<file path="src/rtl/rr_bus_arbiter_4_1_if.sv">
// Bundle of the four requester channels and the registered downstream channel
// for the 4:1 round-robin bus arbiter.
interface rr_bus_arbiter_4_1_if #(
    parameter int WIDTH = 8
);
    logic [3:0]       i_valid;
    logic [WIDTH-1:0] i_a;
    logic [WIDTH-1:0] i_b;
    logic [WIDTH-1:0] i_c;
    logic [WIDTH-1:0] i_d;
    logic [3:0]       o_ready;
    logic             o_valid;
    logic [WIDTH-1:0] o_data;
    logic [1:0]       o_sel;
    logic             i_ready;

    // Arbiter side
    modport master (
        input  i_valid, i_a, i_b, i_c, i_d, i_ready,
        output o_ready, o_valid, o_data, o_sel
    );

    // Requester / downstream side
    modport slave (
        output i_valid, i_a, i_b, i_c, i_d, i_ready,
        input  o_ready, o_valid, o_data, o_sel
    );
endinterface

</file>
<file path="src/rtl/rr_bus_arbiter_4_1.sv">
// Four-requester round-robin arbiter with a single registered output word.
// The output valid flag is the whole FSM; the last-grant pointer sets priority.
module rr_bus_arbiter_4_1 #(
    parameter int WIDTH = 8
) (
    input  logic                 i_clk,
    input  logic                 i_rst,
    rr_bus_arbiter_4_1_if.master bus
);

    typedef enum logic {
        ST_EMPTY = 1'b0,
        ST_FULL  = 1'b1
    } state_t;

    state_t           state_reg, state_next;
    logic [1:0]       last_reg, last_next;
    logic [1:0]       sel_reg, sel_next;
    logic [WIDTH-1:0] data_reg, data_next;

    logic [WIDTH-1:0] bus_word [4];
    logic [1:0]       cand [4];
    logic [3:0]       req_rot;
    logic [1:0]       grant_idx;
    logic             any_req;
    logic             load;

    assign bus_word[0] = bus.i_a;
    assign bus_word[1] = bus.i_b;
    assign bus_word[2] = bus.i_c;
    assign bus_word[3] = bus.i_d;

    // Candidate gi is the requester gi+1 places after the last winner; the
    // 2-bit add wraps 3->0, and the fourth candidate is the last winner itself.
    generate
        for (genvar gi = 0; gi < 4; gi++) begin : g_rot
            assign cand[gi]    = last_reg + 2'(gi + 1);
            assign req_rot[gi] = bus.i_valid[cand[gi]];
        end
    endgenerate

    always_comb begin
        grant_idx = cand[0];
        if (req_rot[0])      grant_idx = cand[0];
        else if (req_rot[1]) grant_idx = cand[1];
        else if (req_rot[2]) grant_idx = cand[2];
        else                 grant_idx = cand[3];
    end

    assign any_req = |bus.i_valid;
    assign load    = (state_reg == ST_EMPTY) || bus.i_ready;

    // Accept strobe is suppressed during reset so no requester sees a grant
    // for a word that the cleared register will never hold.
    assign bus.o_ready = (load && any_req && !i_rst) ? (4'b0001 << grant_idx) : 4'b0000;

    always_comb begin
        state_next = state_reg;
        last_next  = last_reg;
        sel_next   = sel_reg;
        data_next  = data_reg;
        case (state_reg)
            ST_EMPTY: begin
                if (any_req) begin
                    state_next = ST_FULL;
                    last_next  = grant_idx;
                    sel_next   = grant_idx;
                    data_next  = bus_word[grant_idx];
                end
            end
            ST_FULL: begin
                if (bus.i_ready) begin
                    if (any_req) begin
                        last_next = grant_idx;
                        sel_next  = grant_idx;
                        data_next = bus_word[grant_idx];
                    end else begin
                        // Data and select are left as-is on drain
                        state_next = ST_EMPTY;
                    end
                end
            end
            default: state_next = ST_EMPTY;
        endcase
    end

    always_ff @(posedge i_clk or posedge i_rst) begin
        if (i_rst) begin
            state_reg <= ST_EMPTY;
            last_reg  <= 2'd3;
            sel_reg   <= 2'd0;
            data_reg  <= '0;
        end else begin
            state_reg <= state_next;
            last_reg  <= last_next;
            sel_reg   <= sel_next;
            data_reg  <= data_next;
        end
    end

    assign bus.o_valid = (state_reg == ST_FULL);
    assign bus.o_data  = data_reg;
    assign bus.o_sel   = sel_reg;

endmodule

</file>
<file path="src/flat_wrapper.sv">
// flat-port wrapper written by rule: the top's interface ports become plain ports
module rr_bus_arbiter_4_1_flat 
#(
    parameter int WIDTH = 8
)
  (i_clk, i_rst, bus_i_valid, bus_i_a, bus_i_b, bus_i_c, bus_i_d, bus_i_ready, bus_o_ready, bus_o_valid, bus_o_data, bus_o_sel);
  rr_bus_arbiter_4_1_if #(.WIDTH(WIDTH)) bus_i ();
  input  logic i_clk;
  input  logic i_rst;
  input wire logic [$bits(bus_i.i_valid)-1:0] bus_i_valid;
  input wire logic [$bits(bus_i.i_a)-1:0] bus_i_a;
  input wire logic [$bits(bus_i.i_b)-1:0] bus_i_b;
  input wire logic [$bits(bus_i.i_c)-1:0] bus_i_c;
  input wire logic [$bits(bus_i.i_d)-1:0] bus_i_d;
  input wire logic [$bits(bus_i.i_ready)-1:0] bus_i_ready;
  output wire logic [$bits(bus_i.o_ready)-1:0] bus_o_ready;
  output wire logic [$bits(bus_i.o_valid)-1:0] bus_o_valid;
  output wire logic [$bits(bus_i.o_data)-1:0] bus_o_data;
  output wire logic [$bits(bus_i.o_sel)-1:0] bus_o_sel;
  assign bus_i.i_valid = bus_i_valid;
  assign bus_i.i_a = bus_i_a;
  assign bus_i.i_b = bus_i_b;
  assign bus_i.i_c = bus_i_c;
  assign bus_i.i_d = bus_i_d;
  assign bus_i.i_ready = bus_i_ready;
  assign bus_o_ready = bus_i.o_ready;
  assign bus_o_valid = bus_i.o_valid;
  assign bus_o_data = bus_i.o_data;
  assign bus_o_sel = bus_i.o_sel;
  rr_bus_arbiter_4_1 #(.WIDTH(WIDTH)) u_core (.i_clk(i_clk), .i_rst(i_rst), .bus(bus_i));
endmodule
</file>
<file path="config.mk">
export PLATFORM = ihp-sg13g2
export DESIGN_NAME = rr_bus_arbiter_4_1_flat
export DESIGN_NICKNAME = d
export VERILOG_FILES = /design/src/rtl/rr_bus_arbiter_4_1_if.sv /design/src/rtl/rr_bus_arbiter_4_1.sv /design/src/flat_wrapper.sv
export SDC_FILE = /design/constraint.sdc
export NUM_CORES = 1
export LEC_CHECK = 0
export BUFFER_PORTS_ARGS = -buffer_cell sg13g2_buf_2
export CORE_AREA = 17 17 80 83
export CTS_CLUSTER_SIZE = 5
export DETAILED_ROUTE_END_ITERATION = 6
export DIE_AREA = 0 0 97 100
export PLACE_DENSITY = 0.75
export SLEW_MARGIN = 40
export SYNTH_ARGS = -nofsm -noshare
export SYNTH_HDL_FRONTEND = slang
export SYNTH_SLANG_ARGS = --single-unit
</file>
<file path="constraint.sdc">
create_clock -name i_clk -period 1.2 [get_ports i_clk]
set_input_delay 0.12 -clock i_clk [delete_from_list [all_inputs] [get_ports i_clk]]
set_output_delay 0.12 -clock i_clk [all_outputs]
set_load 0.005 [all_outputs]
</file>
<file path="ihp-sg13g2_excerpts/config.mk">
# From ihp-sg13g2/config.mk (excerpt)
# The design's config.mk overrides what is set with ?=.
export DONT_USE_CELLS += \
sg13g2_lgcp_1 \
sg13g2_sighold \
sg13g2_slgcp_1 \
sg13g2_dfrbp_2
export MIN_ROUTING_LAYER    ?= Metal2
export MAX_ROUTING_LAYER    ?= Metal5
</file>
<file path="ihp-sg13g2_excerpts/tech.lef">
# From ihp-sg13g2/lef/sg13g2_tech.lef (excerpt)
LAYER Metal1
  TYPE ROUTING ;
  DIRECTION HORIZONTAL ;
  PITCH 0.42 ;
  WIDTH 0.16 ;
END Metal1
LAYER Metal2
  TYPE ROUTING ;
  DIRECTION VERTICAL ;
  PITCH 0.48 ;
  WIDTH 0.20 ;
END Metal2
LAYER Metal3
  TYPE ROUTING ;
  DIRECTION HORIZONTAL ;
  PITCH 0.42 ;
  WIDTH 0.20 ;
END Metal3
LAYER Metal4
  TYPE ROUTING ;
  DIRECTION VERTICAL ;
  PITCH 0.48 ;
  WIDTH 0.20 ;
END Metal4
LAYER Metal5
  TYPE ROUTING ;
  DIRECTION HORIZONTAL ;
  PITCH 0.42 ;
  WIDTH 0.20 ;
END Metal5
# From ihp-sg13g2/lef/sg13g2_stdcell.lef (excerpt)
SITE CoreSite
  CLASS CORE ;
  SIZE 0.48 BY 3.78 ;
END CoreSite
</file>
<file path="ihp-sg13g2_excerpts/setRC.tcl">
# From ihp-sg13g2/setRC.tcl (excerpt)
# Resistance in kohm and capacitance in pF, per um of wire. Final timing uses extracted values instead.
set_layer_rc -layer Metal2 -resistance 2.53519E-03 -capacitance 1.69121E-04
set_layer_rc -layer Metal3 -resistance 1.54329E-03 -capacitance 1.82832E-04
set_layer_rc -layer Metal4 -resistance 6.31424E-04 -capacitance 1.66454E-04
set_layer_rc -layer Metal5 -resistance 6.84051E-04 -capacitance 8.57431E-05
set_wire_rc -signal -resistance 2.07259E-03 -capacitance 1.73072E-04
set_wire_rc -clock -resistance 2.48603E-03 -capacitance 1.44812E-04
</file>
<file path="ihp-sg13g2_excerpts/cells.lib">
/* Excerpt of the cell library that the flow read, with its values unchanged. Cells: for some kinds
   of gate, the type with the most total area after synthesis of the first run. It also covers part
   of the worst setup path after synthesis of the first run. Some of that path's arcs have their
   delay table, with only the index points near the path's slews and loads. Of an arc's conditions,
   only those that set its delay on the path are kept. Further tables are examples, with their first
   few index points only. Everything else is left out. */
/* ihp-sg13g2/lib/sg13g2_stdcell_typ_1p20V_25C.lib */
library (sg13g2_stdcell_typ_1p20V_25C) {
  delay_model : table_lookup;
  capacitive_load_unit (1,pf);
  leakage_power_unit : "1pW";
  time_unit : "1ns";
  voltage_unit : "1V";
  nom_temperature : 25;
  nom_voltage : 1.2;
  operating_conditions (sg13g2_stdcell_typ_1p20V_25C) {
    process : 1;
    temperature : 25;
    voltage : 1.2;
  }
  lu_table_template (TIMING_DELAY_7x7ds1) {
    variable_1 : input_net_transition;
    variable_2 : total_output_net_capacitance;
  }
  power_lut_template (passive_POWER_7x1ds1) {
    variable_1 : input_transition_time;
  }
  cell (sg13g2_a221oi_1) {
    area : 14.5152;
    cell_leakage_power : 157.856;
    pin (Y) {
      direction : "output";
      function : "!((A1*A2)+(B1*B2)+C1)";
      max_capacitance : 0.3;
      timing () {
        related_pin : "A2";
        timing_sense : negative_unate;
        timing_type : combinational;
        when : "(A1 * B1 * !B2 * !C1)";
        cell_rise (TIMING_DELAY_7x7ds1) {
          index_1 ("0.0186, 0.0966");
          index_2 ("0.001, 0.0234");
          values ( \
            "0.118621, 0.318279", \
            "0.148888, 0.349803" \
          );
        }
      }
    }
    pin (A1) {
      direction : "input";
      capacitance : 0.00296655;
    }
    pin (A2) {
      direction : "input";
      capacitance : 0.00300247;
    }
    pin (B1) {
      direction : "input";
      capacitance : 0.00292453;
    }
    pin (B2) {
      direction : "input";
      capacitance : 0.00302059;
    }
    pin (C1) {
      direction : "input";
      capacitance : 0.0028559;
    }
  }
  cell (sg13g2_and2_1) {
    area : 9.072;
    cell_leakage_power : 137.61;
    pin (X) {
      direction : "output";
      function : "(A*B)";
      max_capacitance : 0.3;
    }
    pin (A) {
      direction : "input";
      capacitance : 0.00254256;
    }
    pin (B) {
      direction : "input";
      capacitance : 0.00253612;
    }
  }
  cell (sg13g2_buf_16) {
    area : 45.36;
    cell_leakage_power : 1385.39;
    pin (X) {
      direction : "output";
      function : "A";
      max_capacitance : 4.8;
      timing () {
        related_pin : "A";
        timing_sense : positive_unate;
        timing_type : combinational;
        cell_fall (TIMING_DELAY_7x7ds1) {
          index_1 ("0.0186, 0.0966");
          index_2 ("0.001, 0.3744");
          values ( \
            "0.0631229, 0.12956", \
            "0.100157, 0.167888" \
          );
        }
      }
    }
    pin (A) {
      direction : "input";
      capacitance : 0.0170499;
    }
  }
  cell (sg13g2_dfrbpq_1) {
    area : 48.9888;
    cell_leakage_power : 510.516;
    pin (Q) {
      direction : "output";
      function : "IQ";
      max_capacitance : 0.3;
      timing () {
        related_pin : "CLK";
        timing_sense : non_unate;
        timing_type : rising_edge;
        cell_rise (TIMING_DELAY_7x7ds1) {
          index_1 ("0.0186, 0.0966");
          index_2 ("0.001, 0.0234, 0.039");
          values ( \
            "0.156312, 0.221556, 0.264872", \
            "0.193883, 0.259702, 0.303134" \
          );
        }
      }
    }
    pin (CLK) {
      direction : "input";
      capacitance : 0.00276968;
      internal_power () {
        rise_power (passive_POWER_7x1ds1) {
          index_1 ("0.0186, 0.0966, 0.174");
          values ( \
            "0.0110468, 0.0106605, 0.0106869" \
          );
        }
      }
    }
    pin (D) {
      direction : "input";
      capacitance : 0.00141962;
    }
    pin (RESET_B) {
      direction : "input";
      capacitance : 0.00508666;
    }
    ff (IQ,IQN) {
      clear : "RESET_B'";
      clocked_on : "CLK";
      next_state : "D";
    }
  }
  cell (sg13g2_mux2_1) {
    area : 18.144;
    pin (X) {
      direction : "output";
      function : "(!S*A0)+(S*A1)";
      max_capacitance : 0.3;
      timing () {
        related_pin : "S";
        timing_sense : negative_unate;
        timing_type : combinational;
        when : "(A0 * !A1)";
        cell_fall (TIMING_DELAY_7x7ds1) {
          index_1 ("0.0966, 0.174");
          index_2 ("0.001, 0.0234");
          values ( \
            "0.171992, 0.237997", \
            "0.193266, 0.259153" \
          );
        }
      }
    }
    pin (A0) {
      direction : "input";
      capacitance : 0.00278055;
    }
    pin (A1) {
      direction : "input";
      capacitance : 0.00288461;
    }
    pin (S) {
      direction : "input";
      capacitance : 0.00505031;
    }
  }
  cell (sg13g2_nand2_2) {
    area : 10.8864;
    pin (Y) {
      direction : "output";
      function : "!(A*B)";
      max_capacitance : 0.6;
      timing () {
        related_pin : "B";
        timing_sense : negative_unate;
        timing_type : combinational;
        cell_rise (TIMING_DELAY_7x7ds1) {
          index_1 ("0.0186, 0.0966, 0.174");
          index_2 ("0.001, 0.0468, 0.078");
          values ( \
            "0.0246127, 0.0903247, 0.133784", \
            "0.0487727, 0.133504, 0.17829", \
            "0.0611994, 0.168046, 0.21761" \
          );
        }
      }
    }
    pin (A) {
      direction : "input";
      capacitance : 0.00559162;
    }
    pin (B) {
      direction : "input";
      capacitance : 0.00571313;
    }
  }
  cell (sg13g2_nand3_1) {
    area : 9.072;
    pin (Y) {
      direction : "output";
      function : "!(A*B*C)";
      max_capacitance : 0.3;
      timing () {
        related_pin : "B";
        timing_sense : negative_unate;
        timing_type : combinational;
        cell_fall (TIMING_DELAY_7x7ds1) {
          index_1 ("0.0186, 0.0966");
          index_2 ("0.001, 0.0234, 0.039");
          values ( \
            "0.0533148, 0.188643, 0.281644", \
            "0.0793009, 0.223065, 0.316535" \
          );
        }
      }
    }
    pin (A) {
      direction : "input";
      capacitance : 0.00287977;
    }
    pin (B) {
      direction : "input";
      capacitance : 0.00300949;
    }
    pin (C) {
      direction : "input";
      capacitance : 0.00297917;
    }
  }
  cell (sg13g2_nor3_1) {
    area : 9.072;
    cell_leakage_power : 95.0841;
    pin (Y) {
      direction : "output";
      function : "!(A+B+C)";
      max_capacitance : 0.3;
      timing () {
        related_pin : "B";
        timing_sense : negative_unate;
        timing_type : combinational;
        cell_fall (TIMING_DELAY_7x7ds1) {
          index_1 ("0.0966, 0.174");
          index_2 ("0.001, 0.0234, 0.039");
          values ( \
            "0.0555303, 0.123415, 0.159222", \
            "0.071386, 0.158705, 0.200644" \
          );
        }
      }
    }
    pin (A) {
      direction : "input";
      capacitance : 0.00301098;
    }
    pin (B) {
      direction : "input";
      capacitance : 0.00302226;
    }
    pin (C) {
      direction : "input";
      capacitance : 0.00289876;
    }
  }
}
</file>
---- After elaboration in Yosys (flattened, before gate mapping) ----
Cells that the tools add are included.
W data, S select, Z words.
storage, ports and cells
  ROM bits ................................ 0
  bits in latches ......................... 0
  logic and storage cells ................. 45
  memories ................................ 0
  memory bits (writable) .................. 0
  input bits .............................. 39
  register bits ........................... 13
cells by class
  divide/modulo/power cells ............... 0
  shifts and indexed selects .............. 1
  $mul .................................... 0
  reductions and logical operators ........ 5
  order comparisons ....................... 4
  mux-type cells .......................... 25
  eq/ne operators ......................... 1
  add/sub/neg operators ................... 3
  bitwise gates (word level) .............. 2
operators with widths
  kind                   number
  $mux W8                4
  $bmux W8 S2            1
  $pmux W8 S2            1
  $mux W2                7
  $lt A2 B3 Y1 const B   3
  $pmux W2 S2            2
  $bmux W1 S2            3
  $mux W1                5
  $add A2 B2 Y2 const B  2
  $mux W4                1
  $reduce_or A4 Y1       1
  $shl A1 B2 Y4 const A  1
  $ge A3 B3 Y1 const B   1
  $not A2 Y3             1
  $add A2 B1 Y2 const B  1
  $logic_and A1 B1 Y1    2
  $ne A2 B2 Y1 const B   1
  $pmux W1 S2            1
  $logic_not A1 Y1       1
  $logic_or A1 B1 Y1     1
  $not A1 Y1             1

---- Logic depth before layout (Yosys ltp) ----
Gate-level depths: netlist of the first run.
  depth in word-level cells ............... 13
  gate-level depth with buffers ........... 8

---- Least setup slack after synthesis of the first run ----
OpenSTA, ideal clock, no wires.
  kind .................................... register to register
  from .................................... register u_core.last_reg[1]
  to ...................................... register u_core.data_reg[0], in the netlist u_core.bus.o_data[0]
  buffers on the path ..................... 2
  stages on the path, launching flop included .. 8
  setup time .............................. 0.124 ns
  path slack .............................. 0.163 ns
  arrival ................................. 0.913 ns
  cell sequence ........................... dfrbpq_1 -> mux2_1 -> nand2_2 -> nand3_1 -> buf_4 -> buf_16 -> a221oi_1 -> nor3_1
between the ends
  word-level cells in the longest chain between the ends .. 13
  elaborated cells between the ends (all ways) .. 19
  those cells by class .................... add/sub: 3; mux: 15; bitwise: 1
RTL lines
  element                                         RTL line                                            RTL
  start, declared                                 rr_bus_arbiter_4_1.sv:17                            logic [1:0] last_reg, last_next;
  start signal, assigned                          rr_bus_arbiter_4_1.sv:95                            last_reg <= last_next;
  $add A2 B2 Y2                                   rr_bus_arbiter_4_1.sv:37                            assign cand[gi] = last_reg + 2'(gi + 1);
  $bmux W1 S2                                     rr_bus_arbiter_4_1.sv:38                            assign req_rot[gi] = bus.i_valid[cand[gi]];
  $mux W1 (not written as such)                   rr_bus_arbiter_4_1.sv:38
  $mux W2                                         rr_bus_arbiter_4_1.sv:46                            else if (req_rot[2]) grant_idx = cand[2];
  $mux W2                                         rr_bus_arbiter_4_1.sv:45                            else if (req_rot[1]) grant_idx = cand[1];
  $mux W2 (*)                                     rr_bus_arbiter_4_1.sv:44                            if (req_rot[0]) grant_idx = cand[0];
  $not A2 Y3 (not written as such) (*)            rr_bus_arbiter_4_1.sv:68, rr_bus_arbiter_4_1.sv:76
  $bmux W8 S2 (*)                                 rr_bus_arbiter_4_1.sv:68, rr_bus_arbiter_4_1.sv:76
  $mux W8 (not written as such) (*) (2 in a row)  rr_bus_arbiter_4_1.sv:68, rr_bus_arbiter_4_1.sv:76
  $mux W8 (*)                                     rr_bus_arbiter_4_1.sv:64, rr_bus_arbiter_4_1.sv:73
  $mux W8                                         rr_bus_arbiter_4_1.sv:72                            if (bus.i_ready) begin
  $pmux W8 S2 (*)                                 rr_bus_arbiter_4_1.sv:62                            case (state_reg)
  end signal, assigned                            rr_bus_arbiter_4_1.sv:97                            data_reg <= data_next;
  end, declared                                   rr_bus_arbiter_4_1.sv:19                            logic [WIDTH-1:0] data_reg, data_next;
Mark *: on every way between the ends. The rest lies on a longest branch, timed or not. The select of a mux whose other input is x is not followed.
A chain may end at the register's enable or synchronous reset.

---- Worst setup path in the final report of the first run ----
  from .................................... register u_core.last_reg[1]
  to ...................................... output port bus_o_ready[2]
between the ends
  word-level cells in the longest chain between the ends .. 8
  elaborated cells between the ends (all ways) .. 14
  those cells by class .................... add/sub: 3; shift: 1; mux: 10
RTL lines
  element                        RTL line                  RTL
  $add A2 B2 Y2                  rr_bus_arbiter_4_1.sv:37
  $bmux W1 S2                    rr_bus_arbiter_4_1.sv:38
  $mux W1 (not written as such)  rr_bus_arbiter_4_1.sv:38
  $mux W2                        rr_bus_arbiter_4_1.sv:46
  $mux W2                        rr_bus_arbiter_4_1.sv:45
  $mux W2 (*)                    rr_bus_arbiter_4_1.sv:44
  $shl A1 B2 Y4 (*)              rr_bus_arbiter_4_1.sv:55  assign bus.o_ready = (load && any_req && !i_rst) ? (4'b0001 << grant_idx) : 4'b0000;
  $mux W4 (*)                    rr_bus_arbiter_4_1.sv:55
  end, declared                  flat_wrapper.sv:16        output wire logic [$bits(bus_i.o_ready)-1:0] bus_o_ready;
Marked as above.

---- The excerpt's cells in the synthesized netlist of the first run ----
instances and area
  cell              number  total area (µm²)
  dfrbpq_1          13      636.9
  a221oi_1          16      232.2
  and2_1            19      172.4
  nor3_1            13      117.9
  buf_16            2       90.7
  nand3_1           3       27.2
  mux2_1            1       18.1
  nand2_2           1       10.9
  other types (17)  38      366.5
  all cells         106     1672.9

---- Worst setup path after synthesis of the first run, arc by arc ----
OpenSTA, ideal clock, no wires.
launch
  kind .................................... register to register
  clock arrival at the launching flip-flop .. 0.0000 ns
arcs
  cell      timing arc  edge in and out  slew at the input (ns)  load capacitance (pF)  cell delay (ns)
  dfrbpq_1  CLK->Q      rise->rise       0.0000                  0.0262                 0.2201
  mux2_1    S->X        rise->fall       0.1142                  0.0055                 0.1900
  nand2_2   B->Y        fall->rise       0.0418                  0.0057                 0.0391
  nand3_1   B->Y        rise->fall       0.0316                  0.0036                 0.0732
  buf_4     A->X        fall->fall       0.0573                  0.0434                 0.1106
  buf_16    A->X        fall->fall       0.0481                  0.0297                 0.0823
  a221oi_1  A2->Y       fall->rise       0.0225                  0.0030                 0.1381
  nor3_1    B->Y        rise->fall       0.1075                  0.0014                 0.0591
end of the path
  arrival ................................. 0.9125 ns
  data required time ...................... 1.0757 ns
  path slack .............................. 0.1632 ns

==> metrics.cfg, run 1 <==
[place]
dp.cells=166
hpwl_um=3812
gp_congestion=0.5573
io_buffers=53

[setup_path]
crit_chain=buf_8 -> nand2_1 -> a21o_1 -> nand3_1 -> buf_4 -> nor3_2 -> buf_2
max_stage_delay_ps=210
worst_setup_path_start_kind=register
crit_arrival_ps=1090
worst_ep_required_time_ps=1080
reg2reg_slack_ps=20
crit_slowest_cell=dfrbpq_2
crit_path_end_kind=output pin
crit_type=register to output pin
crit_fanout=7

[global_route]
grt-busiest-layer=Metal2
grt_pass1_wl_um=7185
grt_util_metal3=0.09875
grt_max_degree=9
track_usage=0.06898
metal2_usage=0.1913
antenna_found_initial=0
first_global_vias=1099
grt_overflow=0
use_metal4=0

[route]
viasPerCell=6.094
vias=1097
drtIter0Drc=59
wl_metal4_um=224
ant_nets=0
routed_wl_um=4839
drc=0
firstDrtPassIters=4
wl_per_cell_um=26.88
wl_metal2_um=2597
wl_metal3_um=2016

[sta]
hold_ws_ps=158.1
rsz0062_at_grt=yes
slew_violations=0
final.min_clock_period_ps=1212
max_freq_ghz=0.8253
post-route-period-util=1.010
max_slew_margin=0.9220
worst_slack_ps=-11.65
worstMarginPinSlew_ps=195.6
drv_fanout=0
fin_skew_ps=1.465
setup_viol=2
finalHoldViolCount=0

[clocking]
cts_tree=built
clkLatencyLatePin_ps=170
cts.sinks=13
cts_hold_buf=0
max-clock-path-buffers=2
cts_buffers=3
h-tree-depth=1
root_buffer=buf_2
cts.clk_slew.worst_paths_ps=80

[finish]
drive_gt1_frac=0.4611
multi_input_area_um2=870.9
layout.cells.non_filler=180
final.fill_count=206
fin_util=0.6212
antenna_cells=0
fin_nets=220
areaGrowthSynthToFinish_pct=40.13
largest_reg_flops=8
layout.area.seq_um2=640.5

[logic_synthesis]
dominantRegCellSynth=dfrbpq_1
syn_area_um2=1673
syn_avg_cell_area_um2=15.78
synth_top_area_share=0.3807
synth_fp_nets=145
ys_seq_area_frac=0.3807
yosysWarningCount=1
synth_cell_types=25
yosysTopAreaCell=dfrbpq_1
ys_ff_latch=13
yosys-top-cells-area=dfrbpq_1 (38%), a221oi_1 (14%), and2_1 (10%), nor3_1 (7.0%), buf_16 (5.4%)
netlist_instances=106

[hold_path]
hold_class=input pin to register

[floorplan]
tap_cells=0
row_count=16
coreArea_um2=3774
initial_core_util=0.4433
io_pins=54
dieArea_um2=9700
die_height_um=100
fp.dieW_um=97

[power]
power_density_nw_per_um2=655.9
p_leak_nw=106.1
intPower_w=0.001124
p_comb_frac=0.391
clkPwrFrac=0.093
sw_frac_of_total=0.2691
power_w=0.001537
ir_drop_mv=4.891
pwr-share-seq=0.516
p_sw_w=0.0004137

[flow_run]
max_cap_violations=0

[outcome]
violations=setup timing
status=finished with violations

stage by stage:
| stage | TNS [ps] | cell area [um^2] | worst slack (ps) |
|---|---|---|---|
| finish | -21.05 | 2344 | -11.65 |
| floorplan | 0 | 1673 | 163.2 |
| global route | -550.1 | 2344 | -88.57 |
| detailed placement | 0 | 2128 | 46.99 |
| global placement | 0 | 2128 | 87.11 |
| CTS | -1.674 | 2277 | -1.674 |
synth_stat cells, types with 3 or more instances:
master    number
a221oi_1      16
nand3_1        3
and2_1        19
nor3_1        13
nor2_1         9
dfrbpq_1      13
buf_4          3
o21ai_1        4
nand2_1        3
cell type report:
class,count,area share
inverters,3,0.009288
multi-input cells,81,0.3715
clock inverters,1,0.002322
clock buffers,3,0.01161
repair buffers,79,0.3320
flip-flops and latches,13,0.2732
cells in the final DEF (no fill, tap or decap), drive strengths merged:
| master | instances |
|---|---|
| nor2 | 10 |
| inv | 4 |
| a21o | 2 |
| nor3 | 13 |
| dfrbpq | 13 |
| nand2 | 4 |
| nor2b | 1 |
| o21ai | 4 |
| a221oi | 16 |
| nand3b | 1 |
| mux2 | 1 |
| or2 | 2 |
| a21oi | 2 |
| nand3 | 3 |
| nand2b | 2 |
| buf | 82 |
| and2 | 19 |
| nor4 | 1 |
layer usage:
layer   up-vias  share of wire
Metal4        0          0.046
Metal5        -              0
Metal2      501           0.54
Metal3       53           0.42
Metal1      543              -
critical path: cells and delay by family (launching register included):
kind	cells	cell delay [ps]
and+or+nand+nor	3	280
buffers and inverters	3	310
AOI/OAI and AO/OA	1	110
DFF	1	210
kinds of logic after synthesis:
kind of cell | Yosys count | share of synthesized area
mux | 1 | 0.01085
buf+inv | 12 | 0.1193
compound gates | 24 | 0.1866
flops | 13 | 0.3807
simple gates | 56 | 0.3026
power groups by stage:
stage	clock, W	combinational (W)	sequential, W
floorplan	0	0.000324	0.000802
global route	0.000169	0.000657	0.000801
CTS	0.000150	0.000544	0.000795
global placement	0	0.000477	0.000795
finish	0.000143	0.000601	0.000794
detailed placement	0	0.000490	0.000799
final timing paths:
kind,from,end,cells past startpoint
max in group asynchronous,i_rst,u_core.bus.o_data[4]$_DFFE_PP0P_,3
min reg2reg,u_core.bus.o_sel[0]$_DFFE_PP0P_,u_core.bus.o_sel[0]$_DFFE_PP0P_,2
min in group asynchronous,i_rst,u_core.last_reg[1]$_DFFE_PP1P_,2
min,bus_i_ready,u_core.bus.o_valid$_DFF_PP0_,3
max,u_core.last_reg[1]$_DFFE_PP1P_,bus_o_ready[2],7
max reg2reg,u_core.last_reg[1]$_DFFE_PP1P_,u_core.bus.o_data[5]$_DFFE_PP0P_,8
timing repair:
| action | 4_1_cts | 5_1_grt |
|---|---|---|
| setup buffers | 8 | 5 |
| gates resized for setup | 11 | 12 |
| pin swaps | 3 | 15 |
| setup endpoints to repair | 4 | 12 |
(Power assumes the default switching activity.)
==> inputs of run 2 (changes only) <==
--- a/config.mk
+++ b/config.mk
@@ -6,11 +6,12 @@
 export NUM_CORES = 1
 export LEC_CHECK = 0
 export BUFFER_PORTS_ARGS = -buffer_cell sg13g2_buf_2
-export CORE_AREA = 17 17 80 83
+export CORE_MARGIN = 17
+export CORE_UTILIZATION = 42
 export CTS_CLUSTER_SIZE = 5
 export DETAILED_ROUTE_END_ITERATION = 6
-export DIE_AREA = 0 0 97 100
-export PLACE_DENSITY = 0.75
+export PLACE_DENSITY = 0.76
+export SKIP_LAST_GASP = 1
 export SLEW_MARGIN = 40
 export SYNTH_ARGS = -nofsm -noshare
 export SYNTH_HDL_FRONTEND = slang
==> constraint.sdc (replaced) <==
create_clock -name i_clk -period 1 [get_ports i_clk]
set_input_delay 0.1 -clock i_clk [delete_from_list [all_inputs] [get_ports i_clk]]
set_output_delay 0.1 -clock i_clk [all_outputs]
set_load 0.005 [all_outputs]
==> metrics.cfg, run 2 (synthesis results as in run 1) <==
[power]
p_leak_nw=102.2  ; -3.7%
sw_frac_of_total=0.2687  ; -0.0003664
clkPwrFrac=0.092  ; about the same
ir_drop_mv=5.617  ; +15%
p_comb_frac=0.408  ; +0.017
p_sw_w=0.0005109  ; +23%
intPower_w=0.001390  ; +24%
pwr-share-seq=0.500  ; -0.016
power_density_nw_per_um2=758.1  ; +16%

[global_route]
grt_pass1_wl_um=7545  ; +5.0%
first_global_vias=1182  ; +7.6%
grt_max_degree=9  ; unchanged
antenna_found_initial=0  ; unchanged
grt_overflow=0  ; unchanged
track_usage=0.07271  ; +0.003730
metal2_usage=0.2001  ; +0.008843
grt_util_metal3=0.1032  ; +0.004431
use_metal4=0.0005294  ; +0.0005294
grt-busiest-layer=Metal2

[sta]
drv_fanout=0  ; unchanged
setup_viol=12  ; +10
post-route-period-util=1.205
rsz0062_at_grt=yes
finalHoldViolCount=0  ; unchanged
worstMarginPinSlew_ps=170.0  ; -25.51 ps
hold_ws_ps=130.0  ; -28.15 ps
max_slew_margin=0.9322  ; +0.01017
worst_slack_ps=-205.0  ; -193.4 ps
final.min_clock_period_ps=1205
slew_violations=0  ; unchanged
max_freq_ghz=0.8299
fin_skew_ps=2.856  ; +1.391 ps

[finish]
layout.area.seq_um2=640.5  ; unchanged
final_cell_mix=buf_2 (68), and2_1 (17), a221oi_1 (16), buf_1 (14), dfrbpq_1 (11)
drive_gt1_frac=0.4869  ; +0.02580
final.fill_count=180  ; -13%
fin_nets=231  ; +5.0%
areaGrowthSynthToFinish_pct=49.89
layout_commonest_cell=buf_2
largest_reg_flops=8  ; unchanged
multi_input_area_um2=880.0  ; +1.0%
fin_util=0.6644  ; +0.04327
antenna_cells=0  ; unchanged

[floorplan]
coreArea_um2=3774  ; unchanged
initial_core_util=0.4433  ; unchanged
fp.dieW_um=97.11  ; +0.11%
die_height_um=97.11  ; -2.9%
row_count=16  ; unchanged
dieArea_um2=9430  ; -2.8%
tap_cells=0  ; unchanged
io_pins=54  ; unchanged

[route]
drc=0  ; unchanged
ant_nets=0  ; unchanged
firstDrtPassIters=4  ; unchanged
routed_wl_um=4808  ; -0.64%
drtIter0Drc=86  ; +46%
viasPerCell=5.885  ; -3.4%
vias=1124  ; +2.5%
wl_per_cell_um=25.17  ; -6.4%

[hold_path]
hold_class=input pin to register

[clocking]
cts_hold_buf=0  ; unchanged
clkLatencyLatePin_ps=170  ; about the same
max-clock-path-buffers=2  ; unchanged
h-tree-depth=1  ; unchanged
cts_tree=built
cts_buffers=3  ; unchanged
cts.sinks=13  ; unchanged
root_buffer=buf_2
cts.clk_slew.worst_paths_ps=80  ; about the same

[place]
hpwl_um=3641  ; -4.5%
gp_congestion=0.5806  ; +4.2%
io_buffers=53  ; unchanged

[outcome]
status=finished with violations
violations=setup timing

[setup_path]
crit_arrival_ps=1270  ; +180 ps
cp_top_family=buffers and inverters
cp_common_cell=buf_2
crit_fanout=8  ; +1
max_stage_delay_ps=230  ; +20 ps
worst_ep_required_time_ps=1060  ; -20 ps
crit_buf_inv=6  ; +3
crit_path_end_kind=register
crit_slowest_cell=dfrbpq_2
crit_chain=buf_1 -> inv_2 -> nand3b_1 -> buf_2 -> buf_2 -> buf_8 -> buf_16 -> and2_1 -> a221oi_1 -> nor3_1
reg2reg_slack_ps=-210  ; -230 ps
crit_type=register to register
worst_setup_path_start_kind=register

[flow_run]
max_cap_violations=0  ; unchanged

## run 2: cell count changes in the layout (fill, tap and decap cells not counted), sizes merged
| cell | previous run | this run |
|---|---|---|
| buf | 82 | 93 |
## run 2: worst min-delay path, cell delays in order
cell	delay, ps
buf_2	50
nor2b_1	50
nand2b_1	80
## run 2: path summary, 6_finish.rpt
path,start,endpoint,cells past startpoint
max in group asynchronous,i_rst,u_core.bus.o_sel[1]$_DFFE_PP0P_,3
setup reg to reg,u_core.last_reg[1]$_DFFE_PP1P_,u_core.bus.o_data[2]$_DFFE_PP0P_,10
hold / removal,bus_i_ready,u_core.bus.o_valid$_DFF_PP0_,3
min in group asynchronous,i_rst,u_core.last_reg[1]$_DFFE_PP1P_,2
hold reg to reg,u_core.bus.o_data[1]$_DFFE_PP0P_,u_core.bus.o_data[1]$_DFFE_PP0P_,2
setup / recovery,u_core.last_reg[1]$_DFFE_PP1P_,u_core.bus.o_data[2]$_DFFE_PP0P_,10
## run 2: cell type report
type / instances / share of cell area
multi-input combinational: 81 / 0.3509
clock inverter: 1 / 0.002171
timing repair buffer: 90 / 0.3734
clock buffer: 3 / 0.01085
sequential: 13 / 0.2554
inverter: 3 / 0.007236
## run 2: what timing repair did
item	4_1_cts	5_1_grt
cloned	0	0
endpoints found under the setup margin	12	16
pin swaps	13	14
gates resized for setup	16	14
setup buffers	12	4
hold endpoints to repair	0	0
## run 2: routing by layer
metal	part of all wire	routed length (um)
Metal5	0	0
Metal4	0.031	147
Metal3	0.41	1960
Metal2	0.56	2700
## run 2: per-stage QoR
step                      cell area, um^2  power, W  setup TNS, ps  cells  setup slack, ps
final                                2508  0.001901          -2092    191           -205.0
after global routing                 2508  0.002014          -3359    191           -309.1
after CTS                            2408  0.001844          -1580    189           -164.0
after detailed placement             2199  0.001556         -587.4    175           -75.69
after global placement               2199  0.001537         -154.1    175           -32.28
after floorplan                      1675  0.001353              0    106            3.356
## run 2: power groups by stage
stage / Combinational, W / Sequential [W] / Clock [W]
2_1_floorplan: 0.000389 / 0.000965 / 0
3_3_place_gp: 0.000582 / 0.000955 / 0
3_5_place_dp: 0.000597 / 0.000959 / 0
4_1_cts: 0.000713 / 0.000949 / 0.000182
5_1_grt: 0.000850 / 0.000961 / 0.000203
6_report: 0.000775 / 0.000950 / 0.000176
==> inputs of run 3 (changes only) <==
==> constraint.sdc (replaced) <==
create_clock -name i_clk -period 1 [get_ports i_clk]
set_input_delay 0.2 -clock i_clk [delete_from_list [all_inputs] [get_ports i_clk]]
set_output_delay 0.2 -clock i_clk [all_outputs]
set_load 0.005 [all_outputs]
==> metrics.cfg, run 3 (synthesis results as in run 1) <==
[outcome]
status=finished with violations
violations=setup timing

[power]
power_density_nw_per_um2=765.6  ; +0.99%
ir_drop_mv=8.959  ; +59%
p_leak_nw=97.16  ; -4.9%

[route]
wl_metal4_um=242  ; +65%
routed_wl_um=4767  ; -0.85%
wl_per_cell_um=24.57  ; -2.4%
drc=0  ; unchanged
vias=1079  ; -4.0%
viasPerCell=5.562  ; -5.5%
drtIter0Drc=121  ; +41%
wl_metal3_um=1814  ; -7.4%
firstDrtPassIters=4  ; unchanged
wl_metal2_um=2710  ; +0.37%
ant_nets=0  ; unchanged

[finish]
final.fill_count=213  ; +18%
layout_commonest_cell=buf_2
layout.cells.non_filler=194  ; +1.6%
final_cell_mix=buf_2 (65), buf_1 (22), and2_1 (17), a221oi_1 (16), dfrbpq_1 (11)
multi_input_area_um2=887.2  ; +0.82%
antenna_cells=0  ; unchanged
stdcell_area_um2=2477  ; -1.2%
layout.area.seq_um2=640.5  ; unchanged
fin_nets=234  ; +1.3%
areaGrowthSynthToFinish_pct=48.05
drive_gt1_frac=0.4588  ; -0.02815
largest_reg_flops=8  ; unchanged

[place]
io_buffers=53  ; unchanged
gp_congestion=0.5848  ; +0.72%
dpl_cell_area_um2=2288  ; +4.0%
hpwl_um=3803  ; +4.4%
dp.cells=181  ; +3.4%

[clocking]
max-clock-path-buffers=2  ; unchanged
cts_tree=built
cts_buffers=3  ; unchanged
h-tree-depth=1  ; unchanged
root_buffer=buf_2
cts.clk_slew.worst_paths_ps=80  ; about the same
cts.sinks=13  ; unchanged
clkLatencyLatePin_ps=180  ; about the same

[sta]
slew_violations=0  ; unchanged
max_freq_ghz=0.8021  ; -3.3%
hold_ws_ps=235.0  ; +105.0 ps
worstMarginPinSlew_ps=193.7  ; +23.64 ps
rsz0062_at_grt=yes
final.min_clock_period_ps=1247  ; +41.62 ps
setup_viol=13  ; +1
fin_skew_ps=6.509  ; +3.653 ps
drv_fanout=0  ; unchanged
worst_slack_ps=-246.7  ; -41.62 ps
finalHoldViolCount=0  ; unchanged
post-route-period-util=1.247  ; +0.04162
max_slew_margin=0.9228  ; -0.009428

[floorplan]
coreArea_um2=3774  ; unchanged
row_count=16  ; unchanged
io_pins=54  ; unchanged
initial_core_util=0.4433  ; unchanged
fp.dieW_um=97.11  ; unchanged
dieArea_um2=9430  ; unchanged
tap_cells=0  ; unchanged
die_height_um=97.11  ; unchanged

[setup_path]
crit_chain=or2_1 -> a21o_1 -> and2_2 -> and2_2 -> nor3_2 -> buf_2
crit_type=register to output pin
cp_common_cell=and2_2
crit_path_end_kind=output pin
crit_arrival_ps=1050  ; -220 ps
crit_slowest_cell=dfrbpq_2
max_stage_delay_ps=230  ; about the same
worst_ep_required_time_ps=800  ; -260 ps
worst_setup_path_start_kind=register
crit_fanout=5  ; -3

[hold_path]
hold_class=input pin to register

[global_route]
grt_max_degree=9  ; unchanged
first_global_vias=1149  ; -2.8%
grt_pass1_wl_um=7408  ; -1.8%
grt_overflow=0  ; unchanged
track_usage=0.07282  ; +0.0001133
antenna_found_initial=0  ; unchanged

[flow_run]
max_cap_violations=0  ; unchanged

[run 3: final timing paths]
check / start / endpoint / slack [ps] / cells after the start
min in group asynchronous: i_rst / u_core.bus.o_data[5]$_DFFE_PP0P_ / 440 / 3
max in group asynchronous: i_rst / u_core.bus.o_valid$_DFF_PP0_ / 530 / 3
min: bus_i_ready / u_core.bus.o_valid$_DFF_PP0_ / 240 / 3
max reg2reg: u_core.last_reg[1]$_DFFE_PP1P_ / u_core.bus.o_data[2]$_DFFE_PP0P_ / -190 / 8
max: u_core.last_reg[0]$_DFFE_PP1P_ / bus_o_ready[1] / -250 / 6
min reg2reg: u_core.bus.o_data[4]$_DFFE_PP0P_ / u_core.bus.o_data[4]$_DFFE_PP0P_ / 320 / 2
[run 3: repair_timing]
action,4_1_cts,5_1_grt
pin swaps,24,12
gates resized for setup,12,6
setup buffers,13,4
hold buffers,0,0
setup endpoints to repair,12,16
[run 3: metal layers]
layer | part of all wire | vias up | track usage
Metal5 | 0 | - | 0
Metal4 | 0.051 | 0 | 0.003176
Metal3 | 0.38 | 25 | 0.09298
Metal2 | 0.57 | 483 | 0.2118
Metal1 | - | 571 | -
[run 3: stage by stage]
stage | utilization | total power (W) | setup TNS [ps] | worst slack (ps)
2_1_floorplan | - | 0.001373 | -23.06 | -17.54
3_3_place_gp | 0.6063 | 0.001598 | -1014 | -102.9
3_5_place_dp | 0.6063 | 0.001618 | -1478 | -146.1
4_1_cts | 0.6529 | 0.001886 | -2075 | -237.6
5_1_grt | 0.6563 | 0.002005 | -3214 | -347.6
6_report | 0.6563 | 0.001896 | -2164 | -246.7
[run 3: critical path: cells and delay by family (launching register included)]
family / cells / cell delay [ps]
flip-flops: 1 / 230
AO/OA/AOI/OAI: 1 / 130
AND/OR/NAND/NOR: 4 / 410
buffers and inverters: 1 / 100
[run 3: area by class of cell]
class,instances,share of cell area
flip-flops and latches,13,0.2586
repair buffers,93,0.3626
multi-input cells,81,0.3582
clock inverters,1,0.002198
clock buffers,3,0.01099
inverters,3,0.007326
[run 3: where the power goes]
part / switching [W] / internal, W / total [W]
clock: 0.000110 / 0.0000635 / 0.000174
combinational: 0.000333 / 0.000430 / 0.000763
sequential: 0.0000643 / 0.000895 / 0.000959
total: 0.000508 / 0.00139 / 0.00190
